===== src/rtl/nt_node_activity_monitor.sv =====
// nt_node_activity_monitor
// Observes one registered Nt-node output over a programmable window and
// reports toggle count, ones count, a rare-activity flag and (optionally)
// a MISR signature, handed off via a valid/ready result handshake.
// Optional feature macro: NT_MON_MISR_EN (compiles in the 16-bit MISR).
module nt_node_activity_monitor #(
    parameter int WIN_W = 16,
    parameter int CNT_W = 16,
    parameter int SIG_W = 16
) (
    input  logic             I1470,
    input  logic             I1477,
    input  logic             node_in,
    input  logic             start,
    input  logic [WIN_W-1:0] win_len,
    input  logic [CNT_W-1:0] thresh,
    output logic             busy,
    output logic             res_valid,
    input  logic             res_ready,
    output logic [CNT_W-1:0] toggle_cnt,
    output logic [CNT_W-1:0] ones_cnt,
    output logic             rare,
    output logic [SIG_W-1:0] signature
);

    typedef enum logic [1:0] {
        IDLE = 2'd0,
        RUN  = 2'd1,
        DONE = 2'd2
    } state_t;

    state_t           state_q;
    state_t           state_d;
    logic [WIN_W-1:0] wcnt_q;
    logic [CNT_W-1:0] thr_q;
    logic [CNT_W-1:0] tog_q;
    logic [CNT_W-1:0] ones_q;
    logic [CNT_W-1:0] tog_nx;
    logic [CNT_W-1:0] ones_nx;
    logic             prev_q;
    logic             first_q;
    logic             rare_q;
    logic             start_ok;
    logic             last_smp;
    logic             is_toggle;

    // State register.
    always_ff @(posedge I1470 or negedge I1477) begin
        if (!I1477) begin
            state_q <= IDLE;
        end else begin
            state_q <= state_d;
        end
    end

    // Next-state logic and state-decoded outputs.
    always_comb begin
        state_d   = state_q;
        busy      = 1'b0;
        res_valid = 1'b0;
        start_ok  = 1'b0;
        last_smp  = 1'b0;
        case (state_q)
            IDLE: begin
                if (start && (win_len != '0)) begin
                    start_ok = 1'b1;
                    state_d  = RUN;
                end
            end
            RUN: begin
                busy = 1'b1;
                if (wcnt_q == WIN_W'(1)) begin
                    last_smp = 1'b1;
                    state_d  = DONE;
                end
            end
            DONE: begin
                busy      = 1'b1;
                res_valid = 1'b1;
                if (res_ready) begin
                    state_d = IDLE;
                end
            end
            default: state_d = IDLE;
        endcase
    end

    // Saturating next-count values for the current RUN sample.
    always_comb begin
        is_toggle = !first_q && (node_in != prev_q);
        tog_nx    = tog_q;
        ones_nx   = ones_q;
        if (is_toggle && (tog_q != '1)) begin
            tog_nx = tog_q + CNT_W'(1);
        end
        if (node_in && (ones_q != '1)) begin
            ones_nx = ones_q + CNT_W'(1);
        end
    end

    // Window datapath: capture at start, count during RUN, flag rare on exit.
    always_ff @(posedge I1470 or negedge I1477) begin
        if (!I1477) begin
            wcnt_q  <= '0;
            thr_q   <= '0;
            tog_q   <= '0;
            ones_q  <= '0;
            prev_q  <= 1'b0;
            first_q <= 1'b0;
            rare_q  <= 1'b0;
        end else begin
            if (start_ok) begin
                wcnt_q  <= win_len;
                thr_q   <= thresh;
                tog_q   <= '0;
                ones_q  <= '0;
                first_q <= 1'b1;
                rare_q  <= 1'b0;
            end else if (state_q == RUN) begin
                wcnt_q  <= wcnt_q - WIN_W'(1);
                prev_q  <= node_in;
                first_q <= 1'b0;
                tog_q   <= tog_nx;
                ones_q  <= ones_nx;
                if (last_smp) begin
                    // rare uses the count including the final sample
                    rare_q <= (tog_nx < thr_q);
                end
            end else if ((state_q == DONE) && res_ready) begin
                rare_q <= 1'b0;
            end
        end
    end

    assign toggle_cnt = tog_q;
    assign ones_cnt   = ones_q;
    assign rare       = rare_q;

`ifdef NT_MON_MISR_EN
    logic [SIG_W-1:0] sig_q;

    // MISR: seeded at start, one shift/feedback step per RUN sample.
    always_ff @(posedge I1470 or negedge I1477) begin
        if (!I1477) begin
            sig_q <= '0;
        end else if (start_ok) begin
            sig_q <= '1;
        end else if (state_q == RUN) begin
            sig_q <= {sig_q[SIG_W-2:0], 1'b0}
                   ^ (sig_q[SIG_W-1] ? SIG_W'(16'h1021) : '0)
                   ^ {{(SIG_W-1){1'b0}}, node_in};
        end
    end

    assign signature = sig_q;
`else
    assign signature = '0;
`endif

endmodule


===== config.mk =====
export PLATFORM = asap7
export DESIGN_NAME = nt_node_activity_monitor
export DESIGN_NICKNAME = d
export VERILOG_FILES = /design/src/rtl/nt_node_activity_monitor.sv
export SDC_FILE = /design/constraint.sdc
export NUM_CORES = 1
export LEC_CHECK = 0
export BUFFER_PORTS_ARGS = -buffer_cell BUFx2_ASAP7_75t_R
export CAP_MARGIN = 20
export CORE_MARGIN = 1
export CORE_UTILIZATION = 57
export CORNER = TC
export CTS_CLUSTER_SIZE = 25
export DETAILED_ROUTE_END_ITERATION = 7
export PLACE_DENSITY = 0.89
export RECOVER_POWER = 100
export SLEW_MARGIN = 10
export SYNTH_ARGS = -nofsm -noshare
export SYNTH_HDL_FRONTEND = slang
export SYNTH_SLANG_ARGS = --single-unit

===== constraint.sdc =====
# times in ps, capacitances in fF
create_clock -name I1470 -period 440 [get_ports I1470]
set_input_delay 22 -clock I1470 [delete_from_list [all_inputs] [get_ports I1470]]
set_output_delay 22 -clock I1470 [all_outputs]
set_load 5 [all_outputs]

Word-level counts from Yosys, hierarchy flattened. Cells that the tools add are included.

Output and inout port bits: 51. Register bits after elaboration: 69.

Bitwise gates (word level): 1. Reductions and logical operators: 16. Add/subtract/negate cells: 3. Eq/ne operators: 10. Multiplexer cells: 24. Magnitude comparators: 1.

Operators by type and width (number): $mux W16 (8); $add A16 B1 Y16 const B (2); $ne A16 B16 Y1 const B (2); $eq A16 B1 Y1 const B (1); $lt A16 B16 Y1 (1); $reduce_bool A16 Y1 (1); $sub A16 B1 Y16 const B (1); $mux W1 (12); $mux W2 (3); $ne A2 B2 Y1 const B (3); $pmux W2 S3 (1); $reduce_and A2 Y1 (3); $logic_and A1 B1 Y1 (5); $reduce_bool A2 Y1 (2); $ne A3 B3 Y1 const B (1); $reduce_and A3 Y1 (1); $reduce_bool A3 Y1 (1); $eq A2 B1 Y1 const B (1); $eq A2 B2 Y1 const B (1); $logic_not A2 Y1 (1); $reduce_or A2 Y1 (1); $logic_not A1 Y1 (1); $ne A1 B1 Y1 (1); $not A1 Y1 (1).

Longest topological paths before layout. Gate-level depths: netlist of the first run.

Depth in word-level cells: 8. Mapped depth: 11.

Worst setup path after synthesis of the first run. Ideal clock, no wire load.

Path type: reg2reg. From: reg ones_q[8] (netlist: ones_cnt[8]). To: reg ones_q[10] (netlist: ones_cnt[10]). Arrival time: 371.0 ps. Setup slack: 60.5 ps. Required time: 431.5 ps. Stages on the path, launching flop included: 10. Period minus slack after synthesis: 379.5 ps. Path buffers: 0. Path through: DFFASRHQNx1 OR5x1 OR5x1 OAI21x1 OR3x2 OR2x2 OR3x2 OR2x2 NAND2x1 OA211x2.

Longest elaborated chain between the ends: 4.

RTL lines: from (decl) (RTL line 37) `logic [CNT_W-1:0] ones_q;`; from (signal assigned) (RTL line 124) `ones_q <= ones_nx;`; $add A16 B1 Y16 / $ne A16 B16 Y1 (equally long branches) (RTL line 97, 96); $mux W16 / $logic_and A1 B1 Y1 (equally long branches) (RTL line 96) `if (node_in && (ones_q != '1)) begin`; $mux W16 / $reduce_bool A2 Y1 (equally long branches); $mux W16 / $reduce_and A2 Y1 (equally long branches).

Several ways; a longest one is shown, not always the timed one. The select of a mux whose other input is x is not followed. A chain may end at the register's enable or synchronous reset.

Worst setup path after layout of the first run.
From: reg tog_q[3] (netlist: toggle_cnt[3]). To: reg rare_q (netlist: rare).

Longest elaborated chain between the ends: 7.

RTL lines: from (decl) (RTL line 36) `logic [CNT_W-1:0] tog_q;`; from (signal assigned) (RTL line 123) `tog_q <= tog_nx;`; parallel branches: the longest is 2 deep, another holds $add A16 B1 Y16; $mux W16 * (RTL line 93) `if (is_toggle && (tog_q != '1)) begin`; $lt A16 B16 Y1 * (RTL line 127) `rare_q <= (tog_nx < thr_q);`; $mux W1 * (RTL line 125) `if (last_smp) begin`; $mux W1 * (RTL line 119) `end else if (state_q == RUN) begin`; $mux W1 * (RTL line 112) `if (start_ok) begin`; to (signal assigned) (RTL line 127); to (decl) (RTL line 42) `logic rare_q;`.

Every way passes the cells marked *. The select of a mux whose other input is x is not followed.

==> run summary, run 1 <==
CP peak stage delay = 84 ps
Vias = 5352
Max clock buf depth = 2
Worst Hold End = wcnt_q[12]
Reg2Reg Depth = 9
Worst skew pair latency = 65 ps
PostCTS Resize Cnt = 0
Clk slew on worst S/H paths = 34 ps
Die width = 12.6 um
Post-route ant nets = 0
Area Overhead vs Synth = 25.4%
Row count = 39
Cts-stage hold buffer count = 66
Sequential cell area = 26.2 sq um
Clock Sinks = 69
CTS HTree Levels = 3
Startpoint Class = flip-flop
Num CTS Buffers = 9
FF-to-FF End = rare
Hold Violations, Final = 0
Hold Startpoint = win_len[12]
Most common cell after layout, fill and taps aside = BUFx2
VDD IR-drop max = 0.00473 V
Synth top area share = 40.5%
Buffers & Inverters on Critical Path = 0
Core area = 111 sq um
Dpl cell area = 74.0 sq um
Final nets = 727
Setup WS pre-CTS = 31.7 ps
Routed vias/inst = 6.92
CTS tree = built
Die Y = 12.6 um
Fillers = 540
Synth Cell Area = 64.6 sq um
Min Clock Period, post-route = 422 ps
Fmax achieved = 2.37 GHz
Cell family with most CP delay = simple AND/OR/NAND/NOR gates
Cells after Synth = 476
Most frequent cells in the layout = BUFx2, DFFASRHQNx1, TIEHIx1, INVx1, AO21x1
Top_reg_cell synth = DFFASRHQNx1
Max cap viols = 0
Crit end category = flip-flop
Avg WL per Cell = 1.88 um
Worst r2r src = toggle_cnt[3]
Library cells used by synthesis = 43
Antenna cell count = 0
Routability Congestion = 0.587
Mapped Avg Cell Area = 0.136 sq um
DRC = 0
Starting Density = 58.0%
RSZ-0062 raised after global routing = false
Die area = 160 sq um
Cell Pwr Density = 7590 nW/um^2
Maximum number of pins on one net before global-route repair = 36
Max_slew headroom = 44.8%
Layout Utilization = 72.7%
# port buffers = 71
Drt pass-1 iters = 4
Share of cells above drive strength 1 = 37.6%
Setup CP Type = flip-flop to flip-flop
Hold crit path type = input port to flip-flop
GR Overflow Total = 0
Worst-Margin Slew = 177 ps
Final instance area = 81.1 sq um
Critical Path AT = 484 ps
Post-detail-place hpwl = 1040 um
Number of global-route vias before repair = 4989
DR iter-0 viols = 274
Final Skew = 5.70 ps
Area of the multi-input gates = 33.0 sq um
Slew Viols, Final = 0
Cell breakdown of the critical path = OR5x1 -> OR2x4 -> OA211x2 -> OR3x1 -> OA211x2 -> OR5x1 -> AOI21x1 -> OAI21x1 -> AO31x2
Hold depth = 4
Overall routing resource usage = 11.0%
Yosys warns = 1
Final WS setup = 18.4 ps
Setup_tns = 0 ps
Worst Path Max Fanout = 7
Global-route wire length before repair = 2330 um
Static Leak = 66.0 nW
Synth area leaders = DFFASRHQNx1, AO21x1, AND3x1, OAI21x1, INVx1
Status = completed
Sequential area share after synthesis = 40.5%
Async set-reset flop share out of synthesis = 100%
Final wirelength = 1450 um
Tcrit/Tclk final = 95.8%
#FFs+latches synth = 69
Area leader, netlist = DFFASRHQNx1
Crit path max-delay cell type = OR5x1
# IOs = 88
R2R Setup Slk = 18 ps
Overall power = 0.616 mW
CP required = 502 ps
Clk Tree Root Cell = BUFx2
Final setup fails = 0
Setup Buffers After CTS = 0
[worst min-delay path: cells and delay by family]
family                 cells  cell delay, ps
AOI/OAI and AO/OA          2              37
buffers and inverters      2              33
[routing by layer]
metal / global-route usage, % / routed length, um / vias up
M7: 0 / 0 / -
M2: 23.3 / 458 / 2828
M6: 0 / 0 / 0
M1: - / - / 1992
M5: 4.11 / 57 / 0
M3: 23.9 / 765 / 461
M4: 2.65 / 169 / 71
[through the flow]
| step | cells | hold slack (ps) |
|---|---|---|
| finish | 773 | 6.77 |
| floorplan | 559 | 0.837 |
| CTS | 766 | 2.00 |
| detailed placement | 684 | 46.8 |
| global route | 773 | 0.0747 |
| global placement | 684 | 46.7 |
[state kept, by name (all words and copies together) (netlist names)]
signal / cells
first_q: 1
ones_cnt: 16
prev_q: 1
rare: 1
state_q: 2
thr_q: 16
toggle_cnt: 16
wcnt_q: 16
[worst max path at each step]
| stage | to | cells past startpoint | from |
|---|---|---|---|
| 2_1_floorplan | ones_cnt[10] | 9 | ones_cnt[8] |
| 6_report | rare | 9 | toggle_cnt[3] |
| 5_1_grt | rare | 9 | toggle_cnt[3] |
| 4_1_cts | rare | 9 | toggle_cnt[3] |
| 3_3_place_gp | rare | 9 | toggle_cnt[3] |
| 3_5_place_dp | rare | 9 | toggle_cnt[3] |
[kinds of logic after synthesis]
family                   share of synthesized area, %
AND/OR/NAND/NOR                                  22.7
adder cells (fa/ha/maj)                          1.01
AO/OA/AOI/OAI                                    22.7
flip-flops                                       40.5
buffers and inverters                            8.25
XOR/XNOR                                         4.76
other                                           0.135
[power by group]
| part | switching (mW) | leakage, nW | internal [mW] | total (mW) |
|---|---|---|---|---|
| logic | 0.140 | 51.2 | 0.111 | 0.250 |
| registers | 0.0320 | 12.2 | 0.186 | 0.218 |
| clock network | 0.0642 | 2.63 | 0.0828 | 0.147 |
| total | 0.236 | 66.0 | 0.380 | 0.616 |
[cell type report]
cell class,count,share of cell area [%]
inverter,58,3.13
timing repair buffer,156,14.0
sequential,69,32.3
tap,78,2.81
multi-input combinational,311,40.7
clock buffer,16,2.50
tie,85,4.59
[synthesized netlist by cell type, types with 4 or more instances]
library cell and count:
INVx1 58, OR3x1 17, NOR2x1 20, OR5x1 6, AOI21x1 8, NAND2x1 16, OAI21x1 22, OR4x1 8
AND5x1 5, OA21x2 8, AO21x1 53, AND4x1 4, OA211x2 16, NOR3x1 4, MAJx2 5, AO32x1 6
AND2x2 22, BUFx2 32, AND3x1 34, XNOR2x2 14, DFFASRHQNx1 69, OR2x2 11, AO221x1 10
(Power assumes the default switching activity.)
==> inputs of run 2 (changes only) <==
--- a/config.mk
+++ b/config.mk
@@ -5,14 +5,17 @@
 export SDC_FILE = /design/constraint.sdc
 export NUM_CORES = 1
 export LEC_CHECK = 0
+export ABC_AREA = 0
 export BUFFER_PORTS_ARGS = -buffer_cell BUFx2_ASAP7_75t_R
 export CAP_MARGIN = 20
+export CORE_ASPECT_RATIO = 0.8
 export CORE_MARGIN = 1
-export CORE_UTILIZATION = 57
+export CORE_UTILIZATION = 59
 export CORNER = TC
+export CTS_BUF_LIST = BUFx2_ASAP7_75t_R BUFx4_ASAP7_75t_R BUFx8_ASAP7_75t_R
 export CTS_CLUSTER_SIZE = 25
 export DETAILED_ROUTE_END_ITERATION = 7
-export PLACE_DENSITY = 0.89
+export PLACE_DENSITY = 0.91
 export RECOVER_POWER = 100
 export SLEW_MARGIN = 10
 export SYNTH_ARGS = -nofsm -noshare
==> run summary, run 2 (same netlist as run 1, synthesis figures left out) <==
Status = completed
Share of cells above drive strength 1 = 35.7%
Dpl cell area = 73.5 sq um
Area Overhead vs Synth = 22.3%
Cts-stage hold buffer count = 52
Placed Instances = 672
Tcrit/Tclk final = 96.9%
Die width = 13.7 um
Vias = 5407
Critical Path AT = 487 ps
Final setup fails = 0
Routed vias/inst = 7.28
Crit end category = flip-flop
Static Leak = 63.8 nW
Hold crit path type = input port to flip-flop
M3 Use GR = 26.1%
Clk Tree Root Cell = BUFx4
Max_slew headroom = 24.2%
Post-detail-place hpwl = 1080 um
Die Y = 11.4 um
Busiest grt layer = M3
Overall power = 0.590 mW
Setup WS pre-CTS = 24.5 ps
VDD IR-drop max = 0.00224 V
DRC = 0
Fillers = 540
Fmax achieved = 2.34 GHz
Avg WL per Cell = 2.02 um
RSZ-0062 raised after global routing = false
Crit path from = toggle_cnt[2]
Global-route wire length before repair = 2420 um
CTS tree = built
Max cap viols = 0
Row count = 34
R2R Setup Slk = 13 ps
Setup_tns = 0 ps
Final instance area = 79.1 sq um
# IOs = 88
M2 GRT Util = 25.3%
Clock Sinks = 69
Clk slew on worst S/H paths = 25 ps
# port buffers = 71
Worst Path Max Fanout = 7
GR Overflow Total = 0
Overall routing resource usage = 12.1%
Routability Congestion = 0.602
Setup CP Type = flip-flop to flip-flop
Antenna cell count = 0
Final WS setup = 13.5 ps
Die area = 156 sq um
PostCTS Resize Cnt = 0
FF-to-FF End = rare
Post-route ant nets = 0
Starting Density = 60.4%
CTS HTree Levels = 3
Final nets = 707
Worst skew pair latency = 65 ps
Critical Path Sink = rare
Startpoint Class = flip-flop
Reg2Reg Depth = 9
Cell Pwr Density = 7460 nW/um^2
Drt pass-1 iters = 4
Hold depth = 4
DR iter-0 viols = 137
Layout Utilization = 73.9%
Num CTS Buffers = 9
Final wirelength = 1500 um
Global-route track usage on M4 = 3.55%
CP required = 501 ps
Setup Buffers After CTS = 0
Non-Filler Instances = 743
Hold Violations, Final = 0
Slew Viols, Final = 0
Worst-Margin Slew = 243 ps
Worst r2r src = toggle_cnt[2]
Number of global-route vias before repair = 5058
Max clock buf depth = 2
Core area = 107 sq um
Most frequent cells in the layout = BUFx2, DFFASRHQNx1, TIEHIx1, INVx1, AO21x1
Final Skew = 4.10 ps
Min Clock Period, post-route = 427 ps
Maximum number of pins on one net before global-route repair = 53
WHS = 3.32 ps
Most common cell after layout, fill and taps aside = BUFx2
==> run 2: changes by cell type in the layout (fill, tap and decap cells not counted), moves of 2 or more <==
cell,change
BUFx2,-30
BUFx4,+9
INVx3,+2
BUFx10,-5
BUFx3,+2
BUFx8,-2
==> run 2: critical path, cell delays in order (launching register included) <==
cell         delay [ps]
DFFASRHQNx1          79
OR5x1                84
OR2x4                51
OA211x2              42
OR3x1                33
OA211x2              36
OR5x1                43
AOI21x1              19
OAI21x1              12
AO31x2               22
==> run 2: worst min-delay path by stage <==
| stage | slack, ps | to | start |
|---|---|---|---|
| 2_1_floorplan | 0.8 | first_q | I1477 |
| 3_3_place_gp | 47 | thr_q[11] | thresh[11] |
| 3_5_place_dp | 47 | thr_q[11] | thresh[11] |
| 4_1_cts | 0.2 | ones_cnt[7] | I1477 |
| 5_1_grt | 1 | thr_q[4] | thresh[4] |
| 6_report | 3 | thr_q[7] | thresh[7] |
==> run 2: final cells by class <==
cell class                 instances  area, sq um  share of cell area, %
timing repair buffer             136         9.94                   12.6
clock buffer                      10        0.991                   1.25
inverter                          58         2.54                   3.21
tap                               68         1.98                   2.51
sequential                        69         26.2                   33.1
multi-input combinational        311         33.0                   41.7
clock inverter                     6        0.773                  0.977
tie                               85         3.72                   4.70
==> run 2: metal layers <==
| layer | vias up | wire, um |
|---|---|---|
| M6 | 0 | 0 |
| M2 | 2858 | 469 |
| M4 | 87 | 193 |
| M7 | - | 0 |
| M5 | 0 | 67 |
| M1 | 1952 | - |
| M3 | 510 | 772 |
==> run 2: where the power goes <==
part	switching [mW]	leakage (nW)	internal [mW]
Combinational	0.139	49.8	0.108
Sequential	0.0342	12.2	0.187
Clock	0.0758	1.82	0.0466
Total	0.249	63.8	0.341
==> inputs of run 3 (changes only) <==
--- a/config.mk
+++ b/config.mk
@@ -15,7 +15,7 @@
 export CTS_BUF_LIST = BUFx2_ASAP7_75t_R BUFx4_ASAP7_75t_R BUFx8_ASAP7_75t_R
 export CTS_CLUSTER_SIZE = 25
 export DETAILED_ROUTE_END_ITERATION = 7
-export PLACE_DENSITY = 0.91
+export PLACE_DENSITY = 0.9
 export RECOVER_POWER = 100
 export SLEW_MARGIN = 10
 export SYNTH_ARGS = -nofsm -noshare
==> run summary, run 3 (same netlist as run 1, synthesis figures left out) <==
Avg WL per Cell = 1.99 um
Final setup fails = 0
Fillers = 514
Number of global-route vias before repair = 4880
Static Leak = 63.0 nW
Clk slew on worst S/H paths = 21 ps
Combinational power share = 42.0%
Setup_tns = 0 ps
Worst-Margin Slew = 211 ps
Sw Ratio = 39.8%
Most common cell after layout, fill and taps aside = BUFx2
Overall routing resource usage = 11.6%
Antenna cell count = 0
Post-detail-place hpwl = 1060 um
# port buffers = 71
Share of cells above drive strength 1 = 34.6%
Tcrit/Tclk final = 94.0%
RSZ-0062 raised after global routing = false
Layout Utilization = 73.0%
GR Overflow Total = 0
Core area = 107 sq um
Clock Sinks = 69
Fmax achieved = 2.42 GHz
CTS HTree Levels = 3
Num CTS Buffers = 9
VDD IR-drop max = 0.00227 V
PostCTS Resize Cnt = 0
Most frequent cells in the layout = BUFx2, DFFASRHQNx1, TIEHIx1, INVx1, AO21x1
Routed vias/inst = 7.30
Cell family with most CP delay = simple AND/OR/NAND/NOR gates
Max_slew headroom = 34.2%
Starting Density = 60.4%
Slew Viols, Final = 0
Die Y = 11.4 um
Clk Tree Root Cell = BUFx4
Final wirelength = 1460 um
Hold crit path type = input port to flip-flop
Critical Path AT = 473 ps
Max clock buf depth = 2
# IOs = 88
Clk pwr share = 20.6%
Max cap viols = 0
Drt pass-1 iters = 4
Hold depth = 3
Startpoint Class = flip-flop
Final Skew = 4.26 ps
Min Clock Period, post-route = 414 ps
CTS tree = built
Final nets = 697
Worst skew pair latency = 64 ps
Crit end category = flip-flop
Worst Path Max Fanout = 7
DR iter-0 viols = 137
Vias = 5345
Row count = 34
CP peak stage delay = 83 ps
DRC = 0
Sequential Power Share = 37.4%
Area Overhead vs Synth = 20.9%
Psw = 0.234 mW
Setup CP Type = flip-flop to flip-flop
Routability Congestion = 0.596
Die width = 13.7 um
Cell breakdown of the critical path = OR5x1 -> OR2x4 -> OA211x2 -> OR3x1 -> OA211x2 -> OR5x1 -> AOI21x1 -> OAI21x1 -> AO31x2
Die area = 156 sq um
CP required = 499 ps
Hold Violations, Final = 0
Buffers & Inverters on Critical Path = 0
Reg2Reg Depth = 9
Setup WS pre-CTS = 34.8 ps
Global-route wire length before repair = 2330 um
Post-route ant nets = 0
Status = completed
Final WS setup = 26.4 ps
Maximum number of pins on one net before global-route repair = 47
Crit path max-delay cell type = OR5x1
Cell Pwr Density = 7530 nW/um^2
CP Depth = 9
Internal = 0.354 mW
-- run 3: changes by cell type in the layout (fill, tap and decap cells not counted), sizes merged --
| cell | previous run | this run |
|---|---|---|
| BUF | 146 | 140 |
| CKINVDC | 1 | 0 |
| INV | 63 | 59 |
-- run 3: worst reg2reg max path: stages, from the launching register on --
cell and delay (ps):
DFFASRHQNx1 73, OR5x1 83, OR2x4 51, OA211x2 42, OR3x1 34, OA211x2 35, OR5x1 42, AOI21x1 17
OAI21x1 12, AO31x2 22
-- run 3: stage by stage --
| step | cells | hold slack, ps | total power [mW] | instance area [sq um] |
|---|---|---|---|---|
| after CTS | 729 | 0.186 | 0.590 | 78.1 |
| after floorplan | 559 | 0.837 | 0.407 | 68.3 |
| after global placement | 671 | 46.7 | 0.461 | 73.4 |
| final | 732 | 2.39 | 0.588 | 78.2 |
| after detailed placement | 671 | 47.0 | 0.466 | 73.4 |
| after global routing | 732 | 0.612 | 0.605 | 78.2 |
-- run 3: final cells by class --
| class | instances | area, sq um | area share, % |
|---|---|---|---|
| timing repair buffer | 126 | 9.21 | 11.8 |
| sequential | 69 | 26.2 | 33.5 |
| multi-input combinational | 311 | 33.0 | 42.2 |
| tap | 68 | 1.98 | 2.54 |
| tie | 85 | 3.72 | 4.76 |
| clock buffer | 14 | 1.49 | 1.90 |
| clock inverter | 1 | 0.0729 | 0.0933 |
| inverter | 58 | 2.54 | 3.25 |
-- run 3: final timing paths --
kind                                     end           from  slack, ps
worst max-delay path                    rare  toggle_cnt[3]         26
max in group asynchronous       ones_cnt[10]          I1477        294
min in group asynchronous        ones_cnt[7]          I1477          6
worst max register to register          rare  toggle_cnt[3]         26
worst min-delay path              wcnt_q[15]    win_len[15]          2
worst min register to register      thr_q[2]       thr_q[2]         72
-- run 3: what timing repair did --
item                                    CTS  global route
hold buffers                             43             3
endpoints found under the hold margin    46             3
setup buffers                             0             0
endpoints found under the setup margin    0             0
-- run 3: power by group through the flow --
stage / clock (mW) / combinational [mW] / sequential [mW]
after global routing: 0.127 / 0.256 / 0.222
after floorplan: 0 / 0.184 / 0.223
final: 0.121 / 0.247 / 0.220
after CTS: 0.122 / 0.249 / 0.220
after global placement: 0 / 0.238 / 0.222
after detailed placement: 0 / 0.241 / 0.224
-- run 3: layer usage --
| layer | vias to the layer above | track usage [%] | wire (um) |
|---|---|---|---|
| M5 | 0 | 2.80 | 51 |
| M6 | 0 | 0 | 0 |
| M2 | 2872 | 25.2 | 471 |
| M7 | - | 0 | 0 |
| M4 | 61 | 4.21 | 200 |
| M1 | 1931 | - | - |
| M3 | 481 | 24.4 | 734 |
